The PDK used here is ASAP7 with modified .lib files: the timing, capacitance and power values were changed, while the .lef, .gds and wire RC files are unchanged. All results below are for the modified .lib, and differ from what the original PDK gives.

--- src/rtl/mac_pe_pkg.sv ---
// Shared MiniTPU definitions for the mac_pe systolic cell:
// width defaults, accumulator FSM states, clamp helper.
package minitpu_pkg;

  localparam int DATA_W_DEF = 8;
  localparam int ACC_W_DEF  = 32;

  typedef enum logic {
    IDLE = 1'b0,
    ACC  = 1'b1
  } pe_state_e;

  // Signed min (neg=1) or max (neg=0) of a w-bit field, low w bits valid
  function automatic logic [63:0] sat_clip(
    input logic neg,
    input int   w
  );
    logic [63:0] m;
    m = 64'd1 << (w - 1);
    return neg ? m : m - 64'd1;
  endfunction

endpackage

--- src/rtl/mac_pe_if.sv ---
// Beat, weight-load, psum and result bundle of one mac_pe.
// master drives operands, slave is the PE.
interface mac_pe_if
  import minitpu_pkg::*;
#(
  parameter int DATA_W = DATA_W_DEF,
  parameter int ACC_W  = ACC_W_DEF
) ();

  logic                     in_valid;
  logic signed [DATA_W-1:0] a;
  logic signed [DATA_W-1:0] b;
  logic                     first;
  logic                     last;
  logic                     ws_mode;
  logic                     w_load;
  logic signed [ACC_W-1:0]  psum_in;
  logic signed [DATA_W-1:0] a_out;
  logic signed [DATA_W-1:0] b_out;
  logic                     out_valid;
  logic signed [ACC_W-1:0]  result;
  logic                     result_valid;
  logic                     overflow;
  logic signed [ACC_W-1:0]  psum_out;

  modport master (
    output in_valid, a, b, first, last,
    output ws_mode, w_load, psum_in,
    input  a_out, b_out, out_valid,
    input  result, result_valid, overflow,
    input  psum_out
  );

  modport slave (
    input  in_valid, a, b, first, last,
    input  ws_mode, w_load, psum_in,
    output a_out, b_out, out_valid,
    output result, result_valid, overflow,
    output psum_out
  );

endinterface

--- src/rtl/mac_pe_sat_add.sv ---
// W+1-bit signed add with optional clamp to the W-bit range;
// ovf flags any out-of-range sum, clamped or wrapped.
module sat_add
  import minitpu_pkg::*;
#(
  parameter int W   = ACC_W_DEF,
  parameter bit SAT = 1'b1
) (
  input  logic signed [W-1:0] x,
  input  logic signed [W-1:0] y,
  output logic signed [W-1:0] sum,
  output logic                ovf
);

  logic signed [W:0] wide;

  assign wide = {x[W-1], x} + {y[W-1], y};
  assign ovf  = wide[W] ^ wide[W-1];
  assign sum  = (SAT && ovf) ? W'(sat_clip(wide[W], W))
                             : W'(wide);

endmodule

--- src/rtl/mac_pe.sv ---
// Signed MAC systolic cell: output-stationary accumulate with
// first/last framing, or weight-stationary psum chaining.
module mac_pe
  import minitpu_pkg::*;
#(
  parameter int DATA_W   = DATA_W_DEF,
  parameter int ACC_W    = ACC_W_DEF,
  parameter bit SATURATE = 1'b1
) (
  input logic   clk,
  input logic   rst,
  mac_pe_if.slave io
);

  pe_state_e state, state_nx;

  logic signed [DATA_W-1:0]   weight;
  logic signed [DATA_W-1:0]   op;
  logic signed [2*DATA_W-1:0] prod;
  logic signed [ACC_W-1:0]    prod_ext;
  logic signed [ACC_W-1:0]    acc;
  logic signed [ACC_W-1:0]    acc_base;
  logic signed [ACC_W-1:0]    acc_sum;
  logic signed [ACC_W-1:0]    psum_sum;
  logic                       acc_ovf;
  logic                       os_beat;
  logic                       restart;

  assign op       = io.ws_mode ? weight : io.b;
  assign prod     = (2*DATA_W)'(io.a) * (2*DATA_W)'(op);
  assign prod_ext = ACC_W'(prod);

  always_ff @(posedge clk) begin
    if (!rst) state <= IDLE;
    else      state <= state_nx;
  end

  always_comb begin
    state_nx = state;
    if (os_beat) state_nx = io.last ? IDLE : ACC;
  end

  // A beat out of IDLE or flagged first starts from zero
  always_comb begin
    os_beat  = !io.ws_mode && io.in_valid;
    restart  = (state == IDLE) || io.first;
    acc_base = restart ? '0 : acc;
  end

  sat_add #(.W(ACC_W), .SAT(SATURATE)) u_acc_add (
    .x   (acc_base),
    .y   (prod_ext),
    .sum (acc_sum),
    .ovf (acc_ovf)
  );

  sat_add #(.W(ACC_W), .SAT(SATURATE)) u_psum_add (
    .x   (io.psum_in),
    .y   (prod_ext),
    .sum (psum_sum),
    .ovf ()
  );

  always_ff @(posedge clk) begin
    if (!rst) begin
      io.a_out        <= '0;
      io.b_out        <= '0;
      io.out_valid    <= 1'b0;
      io.result       <= '0;
      io.result_valid <= 1'b0;
      io.overflow     <= 1'b0;
      io.psum_out     <= '0;
      acc             <= '0;
      weight          <= '0;
    end else begin
      io.a_out        <= io.a;
      io.b_out        <= io.b;
      io.out_valid    <= io.in_valid;
      io.result_valid <= os_beat && io.last;
      if (os_beat) begin
        acc         <= acc_sum;
        io.overflow <= restart ? acc_ovf
                               : (io.overflow | acc_ovf);
        if (io.last) io.result <= acc_sum;
      end
      if (io.w_load) weight <= io.b;
      if (io.ws_mode && io.in_valid) io.psum_out <= psum_sum;
    end
  end

endmodule

--- src/flat_wrapper.sv ---
// flat-port wrapper written by rule: the top's interface ports become plain ports
module mac_pe_flat import minitpu_pkg::*;
#(
  parameter int DATA_W   = DATA_W_DEF,
  parameter int ACC_W    = ACC_W_DEF,
  parameter bit SATURATE = 1'b1
)
  (clk, rst, io_in_valid, io_a, io_b, io_first, io_last, io_ws_mode, io_w_load, io_psum_in, io_a_out, io_b_out, io_out_valid, io_result, io_result_valid, io_overflow, io_psum_out);
  mac_pe_if #(.DATA_W(DATA_W), .ACC_W(ACC_W)) io_i ();
  input logic clk;
  input logic rst;
  input wire logic [$bits(io_i.in_valid)-1:0] io_in_valid;
  input wire logic [$bits(io_i.a)-1:0] io_a;
  input wire logic [$bits(io_i.b)-1:0] io_b;
  input wire logic [$bits(io_i.first)-1:0] io_first;
  input wire logic [$bits(io_i.last)-1:0] io_last;
  input wire logic [$bits(io_i.ws_mode)-1:0] io_ws_mode;
  input wire logic [$bits(io_i.w_load)-1:0] io_w_load;
  input wire logic [$bits(io_i.psum_in)-1:0] io_psum_in;
  output wire logic [$bits(io_i.a_out)-1:0] io_a_out;
  output wire logic [$bits(io_i.b_out)-1:0] io_b_out;
  output wire logic [$bits(io_i.out_valid)-1:0] io_out_valid;
  output wire logic [$bits(io_i.result)-1:0] io_result;
  output wire logic [$bits(io_i.result_valid)-1:0] io_result_valid;
  output wire logic [$bits(io_i.overflow)-1:0] io_overflow;
  output wire logic [$bits(io_i.psum_out)-1:0] io_psum_out;
  assign io_i.in_valid = io_in_valid;
  assign io_i.a = io_a;
  assign io_i.b = io_b;
  assign io_i.first = io_first;
  assign io_i.last = io_last;
  assign io_i.ws_mode = io_ws_mode;
  assign io_i.w_load = io_w_load;
  assign io_i.psum_in = io_psum_in;
  assign io_a_out = io_i.a_out;
  assign io_b_out = io_i.b_out;
  assign io_out_valid = io_i.out_valid;
  assign io_result = io_i.result;
  assign io_result_valid = io_i.result_valid;
  assign io_overflow = io_i.overflow;
  assign io_psum_out = io_i.psum_out;
  mac_pe #(.DATA_W(DATA_W), .ACC_W(ACC_W), .SATURATE(SATURATE)) u_core (.clk(clk), .rst(rst), .io(io_i));
endmodule
--- config.mk ---
export PLATFORM = asap7
export DESIGN_NAME = mac_pe_flat
export DESIGN_NICKNAME = d
export VERILOG_FILES = /design/src/rtl/mac_pe_pkg.sv /design/src/rtl/mac_pe_if.sv /design/src/rtl/mac_pe_sat_add.sv /design/src/rtl/mac_pe.sv /design/src/flat_wrapper.sv
export SDC_FILE = /design/constraint.sdc
export NUM_CORES = 1
export LEC_CHECK = 0
export ABC_AREA = 1
export BUFFER_PORTS_ARGS = -buffer_cell BUFx2_ASAP7_75t_R
export CAP_MARGIN = 20
export CORE_MARGIN = 1.5
export CORE_UTILIZATION = 40
export CORNER = TC
export CTS_BUF_LIST = BUFx4_ASAP7_75t_R BUFx8_ASAP7_75t_R
export DETAILED_ROUTE_END_ITERATION = 12
export GPL_ROUTABILITY_DRIVEN = 0
export PLACE_DENSITY = 0.71
export SYNTH_ARGS = -nofsm -noshare
export SYNTH_HDL_FRONTEND = slang
export SYNTH_SLANG_ARGS = --single-unit
export TC_NLDM_LIB_FILES = /design/modified/asap7sc7p5t_AO_RVT_TT_nldm_211120.lib /design/modified/asap7sc7p5t_INVBUF_RVT_TT_nldm_220122.lib /design/modified/asap7sc7p5t_OA_RVT_TT_nldm_211120.lib /design/modified/asap7sc7p5t_SIMPLE_RVT_TT_nldm_211120.lib /design/modified/asap7sc7p5t_SEQ_RVT_TT_nldm_220123.lib
--- constraint.sdc ---
# times in ps, capacitances in fF
create_clock -name clk -period 1175 [get_ports clk]
set_input_delay 176.25 -clock clk [delete_from_list [all_inputs] [get_ports clk]]
set_output_delay 176.25 -clock clk [all_outputs]
set_load 1 [all_outputs]
--- asap7_excerpts/config.mk ---
# Some lines of asap7/config.mk
# The design's config.mk overrides what is set with ?=.
export DONT_USE_CELLS          = *x1p*_ASAP7* *xp*_ASAP7*
export DONT_USE_CELLS          += SDF* ICG*
export MIN_ROUTING_LAYER       ?= M2
export MIN_CLK_ROUTING_LAYER   ?= M4
export MAX_ROUTING_LAYER       ?= M7
--- asap7_excerpts/tech.lef ---
# Some lines of asap7/lef/asap7_tech_1x_201209.lef
LAYER M1
  TYPE ROUTING ;
  DIRECTION VERTICAL ;
  PITCH 0.036 ;
  WIDTH 0.018 ;
END M1
LAYER M2
  TYPE ROUTING ;
  DIRECTION HORIZONTAL ;
  WIDTH 0.018 ;
  PITCH 0.045 0.036 ;
END M2
LAYER M3
  TYPE ROUTING ;
  DIRECTION VERTICAL ;
  PITCH 0.036 ;
  WIDTH 0.018 ;
END M3
LAYER M4
  TYPE ROUTING ;
  DIRECTION HORIZONTAL ;
  PITCH 0.048 ;
  WIDTH 0.024 ;
END M4
LAYER M5
  TYPE ROUTING ;
  DIRECTION VERTICAL ;
  PITCH 0.048 ;
  WIDTH 0.024 ;
END M5
LAYER M6
  TYPE ROUTING ;
  DIRECTION HORIZONTAL ;
  PITCH 0.064 ;
  WIDTH 0.032 ;
END M6
LAYER M7
  TYPE ROUTING ;
  DIRECTION VERTICAL ;
  PITCH 0.064 ;
  WIDTH 0.032 ;
  TYPE ROUTING ;
  DIRECTION VERTICAL ;
END M7
# Some lines of asap7/lef/asap7sc7p5t_28_R_1x_220121a.lef
SITE asap7sc7p5t
  CLASS CORE ;
  SIZE 0.054 BY 0.270 ;
END asap7sc7p5t
--- asap7_excerpts/setRC.tcl ---
# Some lines of asap7/setRC.tcl
# Resistance in kohm and capacitance in fF, per um of wire. Final timing uses extracted values instead.
set_layer_rc -layer M2 -resistance 4.62311E-02 -capacitance 1.84542E-01
set_layer_rc -layer M3 -resistance 3.63251E-02 -capacitance 1.53955E-01
set_layer_rc -layer M4 -resistance 2.03083E-02 -capacitance 1.89434E-01
set_layer_rc -layer M5 -resistance 1.93005E-02 -capacitance 1.71593E-01
set_layer_rc -layer M6 -resistance 1.18619E-02 -capacitance 1.76146E-01
set_layer_rc -layer M7 -resistance 1.25311E-02 -capacitance 1.47030E-01
set_wire_rc -signal -resistance 3.23151E-02 -capacitance 1.73323E-01
set_wire_rc -clock -resistance 5.13971E-02 -capacitance 1.44549E-01
--- asap7_excerpts/modified/cells.lib ---
/* Modified .lib (not the original ASAP7 values) */
/* Excerpt of the modified library that the flow read. Cells: for some kinds of gate, the type with
   the most instances after synthesis of the first run. It also covers part of the worst setup path
   after layout of the first run. Some of that path's arcs have their delay table, with only the
   index points near the path's slews and loads. Of an arc's conditions, only those that set its
   delay on the path are kept. The other tables are samples, cut to their first index points. Units
   and nominal conditions, the same in each file, are given once. Other cells, attributes and tables
   are omitted. */
/* /design/modified/asap7sc7p5t_AO_RVT_TT_nldm_211120.lib (modified) */
library (asap7sc7p5t_AO_RVT_TT_nldm_211120) {
  delay_model : table_lookup;
  capacitive_load_unit (1,ff);
  leakage_power_unit : "1pW";
  time_unit : "1ps";
  voltage_unit : "1V";
  nom_voltage : 0.7;
  lu_table_template (delay_template_7x7_x1) {
    variable_1 : input_net_transition;
    variable_2 : total_output_net_capacitance;
  }
  power_lut_template (power_template_7x7_x1) {
    variable_1 : input_transition_time;
    variable_2 : total_output_net_capacitance;
  }
  cell (AO21x1_ASAP7_75t_R) {
    area : 0.08748;
    pin (Y) {
      direction : output;
      function : "(A1 * A2) + (B)";
      timing () {
        related_pin : "B";
        timing_sense : positive_unate;
        timing_type : combinational;
        when : "(!A1 * A2)";
        cell_fall (delay_template_7x7_x1) {
          index_1 ("20, 40");
          index_2 ("0.72, 1.44");
          values ( \
            "14.7704, 16.5892", \
            "17.365, 19.2451" \
          );
        }
      }
    }
    pin (A1) {
      direction : input;
      capacitance : 0.556025;
    }
    pin (A2) {
      direction : input;
      capacitance : 0.57002;
    }
    pin (B) {
      direction : input;
      capacitance : 0.570737;
    }
  }
  cell (AOI21x1_ASAP7_75t_R) {
    area : 0.11664;
    leakage_power () {
      value : 271.692;
    }
    pin (Y) {
      direction : output;
      function : "(!A1 * !B) + (!A2 * !B)";
      internal_power () {
        related_pin : "B";
        when : "(!A1 * !A2)";
        rise_power (power_template_7x7_x1) {
          index_1 ("5, 10");
          index_2 ("0.36, 0.72");
          values ( \
            "0.223218, 0.226692", \
            "0.218163, 0.222482" \
          );
        }
      }
    }
    pin (A1) {
      direction : input;
      capacitance : 1.11252;
    }
    pin (A2) {
      direction : input;
      capacitance : 0.963289;
    }
    pin (B) {
      direction : input;
      capacitance : 1.13437;
    }
  }
}
/* /design/modified/asap7sc7p5t_INVBUF_RVT_TT_nldm_220122.lib (modified) */
library (asap7sc7p5t_INVBUF_RVT_TT_nldm_211120) {
  lu_table_template (delay_template_7x7_x1) {
    variable_1 : input_net_transition;
    variable_2 : total_output_net_capacitance;
  }
  cell (BUFx2_ASAP7_75t_R) {
    area : 0.0729;
    leakage_power () {
      value : 238.745;
    }
    pin (Y) {
      direction : output;
      function : "A";
      timing () {
        related_pin : "A";
        timing_sense : positive_unate;
        timing_type : combinational;
        cell_fall (delay_template_7x7_x1) {
          index_1 ("5, 10");
          index_2 ("23.04, 46.08");
          values ( \
            "26.541, 44.5465", \
            "27.3774, 45.3727" \
          );
        }
      }
    }
    pin (A) {
      direction : input;
      capacitance : 0.544965;
    }
  }
  cell (INVx1_ASAP7_75t_R) {
    area : 0.04374;
    leakage_power () {
      value : 118.688;
    }
    pin (Y) {
      direction : output;
      function : "!A";
      timing () {
        related_pin : "A";
        timing_sense : negative_unate;
        timing_type : combinational;
        cell_fall (delay_template_7x7_x1) {
          index_1 ("20, 40, 80, 160");
          index_2 ("1.44, 2.88, 5.76");
          values ( \
            "8.15832, 11.225, 16.8952", \
            "10.8718, 14.9958, 21.3799", \
            "14.4679, 20.2499, 28.7569", \
            "19.0557, 27.063, 38.8743" \
          );
        }
      }
    }
    pin (A) {
      direction : input;
      capacitance : 0.867899;
    }
  }
}
/* /design/modified/asap7sc7p5t_OA_RVT_TT_nldm_211120.lib (modified) */
library (asap7sc7p5t_OA_RVT_TT_nldm_211120) {
  lu_table_template (delay_template_7x7_x1) {
    variable_1 : input_net_transition;
    variable_2 : total_output_net_capacitance;
  }
  cell (OAI21x1_ASAP7_75t_R) {
    area : 0.11664;
    leakage_power () {
      value : 158.296;
    }
    pin (Y) {
      direction : output;
      function : "(!A1 * !A2) + (!B)";
      timing () {
        related_pin : "A2";
        timing_sense : negative_unate;
        timing_type : combinational;
        cell_rise (delay_template_7x7_x1) {
          index_1 ("5, 10, 20");
          index_2 ("1.44, 2.88");
          values ( \
            "6.71583, 9.58627", \
            "7.4128, 10.2934", \
            "8.77644, 11.6566" \
          );
        }
      }
    }
    pin (A1) {
      direction : input;
      capacitance : 1.53511;
    }
    pin (A2) {
      direction : input;
      capacitance : 1.31445;
    }
    pin (B) {
      direction : input;
      capacitance : 1.72595;
    }
  }
}
/* /design/modified/asap7sc7p5t_SIMPLE_RVT_TT_nldm_211120.lib (modified) */
library (asap7sc7p5t_SIMPLE_RVT_TT_nldm_211120) {
  lu_table_template (delay_template_7x7_x1) {
    variable_1 : input_net_transition;
    variable_2 : total_output_net_capacitance;
  }
  power_lut_template (power_template_7x7_x1) {
    variable_1 : input_transition_time;
    variable_2 : total_output_net_capacitance;
  }
  cell (AND2x2_ASAP7_75t_R) {
    area : 0.08748;
    leakage_power () {
      value : 194.722;
    }
    pin (Y) {
      direction : output;
      function : "(A * B)";
      timing () {
        related_pin : "B";
        timing_sense : positive_unate;
        timing_type : combinational;
        cell_fall (delay_template_7x7_x1) {
          index_1 ("10, 20, 40, 80");
          index_2 ("1.44, 2.88, 5.76, 11.52");
          values ( \
            "16.1444, 18.5714, 22.7015, 30.275", \
            "19.0105, 21.4218, 25.5633, 33.1005", \
            "24.0494, 26.5444, 30.6731, 38.2702", \
            "31.1466, 33.8047, 38.1717, 45.8769" \
          );
        }
      }
    }
    pin (A) {
      direction : input;
      capacitance : 0.647657;
    }
    pin (B) {
      direction : input;
      capacitance : 0.705271;
    }
  }
  cell (FAx1_ASAP7_75t_R) {
    area : 0.20412;
    leakage_power () {
      value : 273.724;
    }
    pin (CON) {
      direction : output;
      function : "(!A * !B) + (!A * !CI) + (!B * !CI)";
    }
    pin (SN) {
      direction : output;
      function : "(A * B * !CI) + (A * !B * CI) + (!A * B * CI) + (!A * !B * !CI)";
      timing () {
        related_pin : "B";
        timing_sense : positive_unate;
        timing_type : combinational;
        when : "(A * !CI)";
        cell_fall (delay_template_7x7_x1) {
          index_1 ("5, 10");
          index_2 ("1.44, 2.88, 5.76");
          values ( \
            "38.1589, 58.3187, 98.3835", \
            "39.3043, 59.5527, 99.6772" \
          );
        }
      }
    }
    pin (A) {
      direction : input;
      capacitance : 1.90004;
    }
    pin (B) {
      direction : input;
      capacitance : 2.07658;
    }
    pin (CI) {
      direction : input;
      capacitance : 1.55424;
    }
  }
  cell (NAND2x1_ASAP7_75t_R) {
    area : 0.08748;
    leakage_power () {
      value : 124.08;
    }
    pin (Y) {
      direction : output;
      function : "(!A) + (!B)";
      timing () {
        related_pin : "A";
        timing_sense : negative_unate;
        timing_type : combinational;
        cell_rise (delay_template_7x7_x1) {
          index_1 ("20, 40, 80, 160");
          index_2 ("0.72, 1.44, 2.88, 5.76, 11.52");
          values ( \
            "12.6006, 15.0036, 19.6705, 28.8461, 47.107", \
            "17.0652, 20.2562, 25.7162, 34.9773, 53.0373", \
            "23.353, 27.878, 35.1617, 46.6775, 65.3015", \
            "32.3466, 38.5222, 48.4551, 64.3906, 88.6584" \
          );
        }
      }
    }
    pin (A) {
      direction : input;
      capacitance : 1.01989;
    }
    pin (B) {
      direction : input;
      capacitance : 1.02004;
    }
  }
  cell (NOR2x1_ASAP7_75t_R) {
    area : 0.08748;
    leakage_power () {
      value : 115.709;
    }
    pin (Y) {
      direction : output;
      function : "(!A * !B)";
      timing () {
        related_pin : "A";
        timing_sense : negative_unate;
        timing_type : combinational;
        cell_rise (delay_template_7x7_x1) {
          index_1 ("5, 10");
          index_2 ("0.72, 1.44");
          values ( \
            "8.83134, 11.501", \
            "10.2621, 12.9529" \
          );
        }
      }
    }
    pin (A) {
      direction : input;
      capacitance : 1.49203;
    }
    pin (B) {
      direction : input;
      capacitance : 1.5156;
    }
  }
  cell (OR3x1_ASAP7_75t_R) {
    area : 0.08748;
    leakage_power () {
      value : 202.512;
    }
    pin (Y) {
      direction : output;
      function : "(A) + (B) + (C)";
      timing () {
        related_pin : "A";
        timing_sense : positive_unate;
        timing_type : combinational;
        cell_fall (delay_template_7x7_x1) {
          index_1 ("10, 20, 40");
          index_2 ("0.72, 1.44, 2.88, 5.76");
          values ( \
            "14.9999, 17.0135, 20.3293, 26.0982", \
            "16.6073, 18.616, 21.9278, 27.7008", \
            "19.6717, 21.7259, 25.0734, 30.8309" \
          );
        }
      }
    }
    pin (A) {
      direction : input;
      capacitance : 0.792622;
    }
    pin (B) {
      direction : input;
      capacitance : 0.741103;
    }
    pin (C) {
      direction : input;
      capacitance : 0.741486;
    }
  }
  cell (XOR2x2_ASAP7_75t_R) {
    area : 0.16038;
    leakage_power () {
      value : 402.016;
    }
    pin (Y) {
      direction : output;
      function : "(A * !B) + (!A * B)";
      timing () {
        related_pin : "A";
        timing_sense : negative_unate;
        timing_type : combinational;
        when : "B";
        cell_rise (delay_template_7x7_x1) {
          index_1 ("40, 80, 160");
          index_2 ("1.44, 2.88, 5.76");
          values ( \
            "25.7637, 28.0828, 32.057", \
            "30.3272, 32.6343, 36.6013", \
            "36.8939, 39.2103, 43.187" \
          );
        }
      }
      internal_power () {
        related_pin : "B";
        when : "!A";
        rise_power (power_template_7x7_x1) {
          index_1 ("5, 10, 20");
          index_2 ("1.44, 2.88, 5.76");
          values ( \
            "0.263418, 0.271656, 0.282187", \
            "0.25969, 0.268383, 0.279061", \
            "0.255982, 0.263723, 0.269923" \
          );
        }
      }
    }
    pin (A) {
      direction : input;
      capacitance : 0.939254;
    }
    pin (B) {
      direction : input;
      capacitance : 0.991472;
    }
  }
}
/* /design/modified/asap7sc7p5t_SEQ_RVT_TT_nldm_220123.lib (modified) */
library (asap7sc7p5t_SEQ_RVT_TT_nldm_220123) {
  lu_table_template (delay_template_7x7) {
    variable_1 : input_net_transition;
    variable_2 : total_output_net_capacitance;
  }
  power_lut_template (passive_power_template_7x1) {
    variable_1 : input_transition_time;
  }
  cell (DFFHQNx1_ASAP7_75t_R) {
    area : 0.2916;
    leakage_power () {
      value : 335.416;
    }
    pin (QN) {
      direction : output;
      function : "IQN";
      timing () {
        related_pin : "CLK";
        timing_sense : non_unate;
        timing_type : rising_edge;
        cell_rise (delay_template_7x7) {
          index_1 ("5, 10, 20");
          index_2 ("0.72, 1.44");
          values ( \
            "32.8199, 36.2309", \
            "34.0279, 37.4428", \
            "36.3087, 39.7246" \
          );
        }
      }
    }
    pin (CLK) {
      direction : input;
      capacitance : 0.59342;
      internal_power () {
        when : "(!D * !QN)";
        fall_power (passive_power_template_7x1) {
          index_1 ("5, 10");
          values ( \
            "0.550884, 0.547589" \
          );
        }
      }
    }
    pin (D) {
      direction : input;
      capacitance : 0.698528;
    }
    ff (IQN,IQNN) {
      clocked_on : "CLK";
      next_state : "!D";
    }
  }
}
The following results are with the modified .lib, not the original.
# == The excerpt's cells in the synthesized netlist of the first run ==
# synth_cell_usage
cell,n,area_um2
INVx1,326,14.259
AOI21x1,186,21.695
AO21x1,149,13.035
DFFHQNx1,124,36.158
OAI21x1,102,11.897
NAND2x1,92,8.048
XOR2x2,90,14.434
AND2x2,85,7.436
OR3x1,84,7.348
FAx1,52,10.614
NOR2x1,51,4.461
BUFx2,46,3.353
other types (26),246,29.539
all cells,1633,182.279

# == Slew, load and delay along the final worst setup path of the first run ==
# Extracted parasitics: loads include the wires, and delays are computed at the effective capacitance, not at the whole load.
# layout_path_start
kind,input port to flip-flop
input_arrival_ps,176.2
# layout_path_arcs
cell,pins,edges,input_wire_delay_ps,in_slew_ps,fanout,load_fF,arc_delay_ps,out_arrival_ps
BUFx2,A to Y,fall to fall,0.1,0.2,23,27.53,23.5,199.8
NAND2x1,A to Y,fall to rise,8.4,58.7,5,4.38,35.4,243.6
NAND2x1,B to Y,rise to fall,0.3,43.8,4,3.16,19.7,263.6
AND2x2,B to Y,fall to fall,0.3,24.5,3,3.52,23.4,287.3
AND2x2,B to Y,fall to fall,0.2,13.4,1,2.19,18.3,305.8
FAx1,B to SN,fall to fall,0.1,9.9,2,1.78,43.9,349.9
XOR2x2,A to Y,fall to rise,0.1,42.6,1,1.96,26.8,376.8
FAx1,CI to SN,rise to rise,0.3,9.6,4,3.76,66.8,443.9
INVx1,A to Y,rise to fall,0.2,87.2,3,2.70,20.0,464.2
NAND2x1,A to Y,fall to rise,0.1,23.3,2,1.92,17.5,481.8
INVx1,A to Y,rise to fall,0.1,20.6,1,1.66,8.7,490.5
FAx1,CI to CON,fall to rise,0.1,9.9,1,1.04,16.9,507.6
(+14 left out),-,-,-,-,-,-,-,-
NAND2x1,B to Y,rise to fall,0.2,19.2,2,1.66,10.8,770.6
OR3x1,A to Y,fall to fall,0.2,12.9,2,1.64,17.9,788.7
OA21x2,A1 to Y,fall to fall,0.1,10.3,1,0.87,12.1,800.9
OA21x2,A1 to Y,fall to fall,0.1,4.7,1,1.47,12.1,813.1
OAI21x1,A2 to Y,fall to rise,0.1,5.9,1,1.84,7.6,820.8
FAx1,CI to SN,rise to fall,0.2,12.3,2,1.53,40.6,861.5
AND2x2,B to Y,fall to fall,0.1,37.3,9,9.57,34.4,895.9
INVx1,A to Y,fall to rise,0.4,30.9,10,12.14,36.8,933.1
AND2x2,B to Y,rise to rise,1.0,70.5,6,10.18,40.6,974.6
INVx1,A to Y,rise to fall,0.4,41.9,6,5.17,20.0,995.1
AO21x1,B to Y,fall to fall,0.7,27.2,1,1.24,17.0,1012.8
AOI21x1,A2 to Y,fall to rise,0.1,8.2,1,0.92,7.1,1020.1
# layout_path_end
arrival_ps,1020.2
t_required_ps,1194.6
path_slack_ps,174.5

The following results are with the modified .lib, not the original.
==> impl_metrics.ini, run 1 <==
[outcome]
outcome = completed

[synthesis]
synth-seq-area-share = 0.198
synth_top_cell_by_area = DFFHQNx1
syn_inst = 1633
synthMostInstantiatedCell = INVx1
synth_ff_type = DFFHQNx1
yosys-top-cells-count = INVx1, AOI21x1, AO21x1, DFFHQNx1, OAI21x1
synthesis.nets = 1740
synth_top_area_share = 0.198
ys_types = 38
synth.cell_area_um2 = 182
syn_avg_cell_area_um2 = 0.112
async_flop_share = 0
synth.area.top_cells = DFFHQNx1, AOI21x1, XOR2x2
synth_warnings = 1
ys_seq_elements = 124

[routing]
vias_per_cell = 7.06
drt_iter0_markers = 178
vias = 13400
wl_m2_mm = 1.44
wl_m3_mm = 2.15
ant_nets = 0
post-route-drc-count = 0
wl_per_cell_um = 2.14
route.m4.wl_um = 352
wl_mm = 4.08
drt-pass1-iter-count = 2

[worst_setup_path]
slowest_stage = FAx1
crit_path_end_kind = flip-flop
start_kind = primary input
crit_path_max_fanout = 23
critPathMaxStageDelay_ps = 73
crit_top_cell = INVx1
cp_data_required_time_ps = 1195
crit_type = primary input to flip-flop
arrival_ps = 1020

[cts]
postCtsHoldBufs = 0
clkTransAtPathRegs_ps = 10
clk_latency_ps = 33
cts_tree = done
cts_resized = 0
post-cts-setup-buffers = 0
ctsLongestPathBuffers = 2
clock-sinks = 124
cts-root-buf = BUFx8
cts_max_level = 4
cts_buffers = 17

[timing]
worst_pin_slew_ps = 240
max-slew-margin-rel = 0.250
finalHoldViolCount = 0
post-route-min-period_ps = 1001
fin_skew_ps = 3.56
holdWs_ps = 40.2
slew_viol_final = 0
rsz0062_at_grt = no
finalCritPeriodShare = 0.852
setup_violations = 0
max_freq_mhz = 999
tns_ps = 0

[floorplanning]
coreArea_um2 = 449
num_rows = 78
start_util = 0.406
die_h_um = 24.3
die_w_um = 24.3
top_level_ports = 138
die_area_um2 = 593

[power]
seq_power_share = 0.107
swShare = 0.526
leakagePower_nw = 274
power.share.clock = 0.088
p_int_w = 0.000775
switchingPower_w = 0.000860
p_per_area_nw_per_um2 = 8250
combPwrFrac = 0.805
vdd_drop_max_uv = 3710

[place]
portBuffers = 137
dp.cells = 1873
dp_hpwl_mm = 3.41

[global_routing]
grt_max_degree = 62
grt_pass1_vias = 12700
gr-total-overflow = 0
grt_pass1_wl_mm = 6.47
grt_util_all_layers = 0.0850

[finish]
final_cells = 1905
layout-drive-gt1-share = 0.304
fill_cells = 2263
nNetsFinal = 1843
diodes = 0
area_growth_pct = 8.69

[worst_hold_path]
holdCritPathClass = flip-flop to flip-flop

[job]
cap_violations = 0
## per-layer routing
metal / vias to the layer above / share of wire / global-route usage
M1: 5335 / - / -
M2: 7390 / 0.35 / 0.174
M3: 606 / 0.53 / 0.184
M4: 115 / 0.086 / 0.0300
M5: 2 / 0.034 / 0.0223
M6: 0 / 0.00025 / 0
M7: - / 0 / 0
## final timing paths
check / endpoint / depth (start not counted) / slack (ps) / from
setup / recovery: u_core.io.psum_out[6] / 38 / 174 / io_ws_mode
hold / removal: u_core.io.psum_out[15] / 1 / 40 / u_core.io.psum_out[15]
setup reg to reg: u_core.io.psum_out[6] / 38 / 323 / u_core.weight[3]
hold reg to reg: u_core.io.psum_out[15] / 1 / 40 / u_core.io.psum_out[15]
## cell families after synthesis
group / after synthesis / synth area share
buffers and inverters: 392 / 0.109
AO/OA/AOI/OAI: 559 / 0.338
XOR/XNOR: 115 / 0.102
flip-flops: 124 / 0.198
AND/OR/NAND/NOR: 385 / 0.190
adder cells (fa/ha/maj): 58 / 0.0625
## per-stage QoR
stage	setup WS, ps	cell area, um^2	total power (W)	util
3_5_place_dp	147	193	0.00149	0.429
5_1_grt	147	198	0.00170	0.441
3_3_place_gp	158	192	0.00149	0.428
2_1_floorplan	242	182	0.00137	-
4_1_cts	183	198	0.00164	0.441
6_report	174	198	0.00164	0.441
## state kept, by name (all words and copies together) (netlist names)
register / cells
u_core.io.result_valid: 1
u_core.io.overflow: 1
u_core.io.b_out: 8
u_core.io.out_valid: 1
u_core.io.a_out: 8
u_core.io.result: 32
u_core.io.psum_out: 32
u_core.weight: 8
u_core.acc: 32
u_core.state: 1
## layout make-up
class                      instances  area, um^2  share of cell area
multi-input combinational       1117         126               0.637
timing repair buffer             144        10.9              0.0550
tap                              156        4.55              0.0230
clock inverter                    14        2.43              0.0123
sequential                       124        36.2               0.183
inverter                         332        14.7              0.0742
clock buffer                      18        3.15              0.0159
## worst max-delay path: cells and delay by family
kind	cells	cell delay, ps
fa+ha+maj	7	314
simple gates	12	248
buf+inv	8	135
compound gates	10	104
xor+xnor	1	27
## power groups by stage
| stage | registers (W) | logic [W] | clock network (W) |
|---|---|---|---|
| 2_1_floorplan | 0.000175 | 0.00120 | 0 |
| 3_3_place_gp | 0.000179 | 0.00131 | 0 |
| 3_5_place_dp | 0.000178 | 0.00132 | 0 |
| 4_1_cts | 0.000176 | 0.00132 | 0.000145 |
| 5_1_grt | 0.000177 | 0.00137 | 0.000150 |
| 6_report | 0.000176 | 0.00132 | 0.000143 |
## placed cells by master (no fill, tap or decap), types with 51 or more instances in the layout
cell type  count
BUFx2        137
NAND2x1       92
AO21x1       149
OA21x2        84
NOR2x1        51
XOR2x2        90
INVx1        325
OAI21x1      102
AOI21x1      186
AND2x2        85
DFFHQNx1     124
OR3x1         84
FAx1          52
Note: power is estimated with default switching activity, not from simulation.
==> run 2, diff against run 1 <==
--- a/config.mk
+++ b/config.mk
@@ -14,7 +14,7 @@
 export CTS_BUF_LIST = BUFx4_ASAP7_75t_R BUFx8_ASAP7_75t_R
 export DETAILED_ROUTE_END_ITERATION = 12
 export GPL_ROUTABILITY_DRIVEN = 0
-export PLACE_DENSITY = 0.71
+export PLACE_DENSITY = 0.56
 export SYNTH_ARGS = -nofsm -noshare
 export SYNTH_HDL_FRONTEND = slang
 export SYNTH_SLANG_ARGS = --single-unit
The following results are with the modified .lib, not the original.
==> impl_metrics.ini, run 2 (same netlist as run 1, synthesis figures left out) <==
[cts]
postCtsHoldBufs = 0
clk_latency_ps = 33
clkTransAtPathRegs_ps = 8
cts_buffers = 17
clock-sinks = 124
cts_resized = 0
post-cts-setup-buffers = 0
ctsLongestPathBuffers = 2
cts-root-buf = BUFx8
cts_tree = done
cts_max_level = 4

[power]
power.share.clock = 0.084
switchingPower_w = 0.000855
leakagePower_nw = 273
seq_power_share = 0.108
vdd_drop_max_uv = 3100
p_int_w = 0.000778
p_per_area_nw_per_um2 = 8290
swShare = 0.524
combPwrFrac = 0.808

[worst_setup_path]
cp_data_required_time_ps = 1197
crit_path_end_kind = flip-flop
critPathMaxStageDelay_ps = 88
crit_path_start = io_ws_mode
crit_top_cell = INVx1
arrival_ps = 1042
slowest_stage = FAx1
rr_startpoint = u_core.weight[3]
crit_type = primary input to flip-flop
start_kind = primary input
crit_path_max_fanout = 23

[timing]
worst_pin_slew_ps = 231
post-route-min-period_ps = 1020
max-slew-margin-rel = 0.279
tns_ps = 0
setup_violations = 0
fin_skew_ps = 4.40
holdWs_ps = 40.7
rsz0062_at_grt = no
max_freq_mhz = 981
finalCritPeriodShare = 0.868
finalHoldViolCount = 0
slew_viol_final = 0

[floorplanning]
die_h_um = 24.3
top_level_ports = 138
num_rows = 78
coreArea_um2 = 449
die_w_um = 24.3
die_area_um2 = 593
start_util = 0.406

[job]
cap_violations = 0

[routing]
drt-pass1-iter-count = 4
vias = 13400
post-route-drc-count = 0
wl_m3_mm = 2.22
wl_mm = 4.19
ant_nets = 0
drt_iter0_markers = 217
vias_per_cell = 7.03
wl_per_cell_um = 2.20
wl_m2_mm = 1.63
route.m4.wl_um = 243

[place]
portBuffers = 137
dp_hpwl_mm = 3.50

[global_routing]
grt_util_all_layers = 0.0874
grt_pass1_wl_mm = 6.63
grt_pass1_vias = 12700
grt_max_degree = 53
gr-total-overflow = 0

[finish]
mostFrequentLayoutCell = INVx1
reg_top3 = u_core.acc x32, u_core.io.psum_out x32, u_core.io.result x32
most-common-layout-cells = INVx1, AOI21x1, AO21x1
diodes = 0
area_growth_pct = 8.04
layout-drive-gt1-share = 0.304
nNetsFinal = 1843

[outcome]
outcome = completed

[worst_hold_path]
holdCritPathClass = flip-flop to flip-flop
hold_start = u_core.io.psum_out[16]
run 2: changes by cell type in the layout (fill, tap and decap cells not counted), sizes merged:
cell | previous run | this run
CKINVDC | 5 | 0
BUF | 162 | 164
INV | 341 | 344
run 2: routing by layer:
layer / vias up / GRT usage / share of wire
M1: 5335 / - / -
M2: 7467 / 0.189 / 0.39
M3: 480 / 0.190 / 0.53
M4: 110 / 0.0243 / 0.058
M5: 0 / 0.0192 / 0.025
M6: 0 / 0 / 0
M7: - / 0 / 0
run 2: worst paths after layout:
kind | depth (start not counted) | slack (ps) | to
worst max register to register | 38 | 302 | u_core.io.psum_out[5]
worst max-delay path | 38 | 155 | u_core.io.psum_out[5]
worst min register to register | 1 | 41 | u_core.io.psum_out[16]
worst min-delay path | 1 | 41 | u_core.io.psum_out[16]
run 2: area by class of cell:
cell class,instances,area (um^2)
Clock buffer,20,3.43
Tap cell,156,4.55
Timing Repair Buffer,144,10.8
Fill cell,2482,252
Multi-Input combinational cell,1117,126
Clock inverter,12,1.02
Sequential cell,124,36.2
Inverter,332,14.7
run 2: power by group through the flow:
stage	Sequential (W)	Combinational (W)	Clock, W
after floorplan	0.000175	0.00120	0
after global placement	0.000178	0.00132	0
after detailed placement	0.000178	0.00133	0
after CTS	0.000176	0.00133	0.000139
after global routing	0.000177	0.00138	0.000144
final	0.000176	0.00132	0.000138
run 2: through the flow:
step                power, W   util  cell area (um^2)  worst slack (ps)  cells
floorplan            0.00137      -               182               242   1633
global placement     0.00150  0.428               192               135   1872
detailed placement   0.00150  0.428               192               117   1872
CTS                  0.00164  0.438               197               155   1904
global route         0.00170  0.438               197               117   1905
finish               0.00163  0.438               197               155   1905
run 2: critical path: cells and delay by family:
kind,cells,cell delay [ps]
adder cells (fa/ha/maj),7,334
XOR/XNOR,1,27
AO/OA/AOI/OAI,9,92
AND/OR/NAND/NOR,13,260
buffers and inverters,8,138
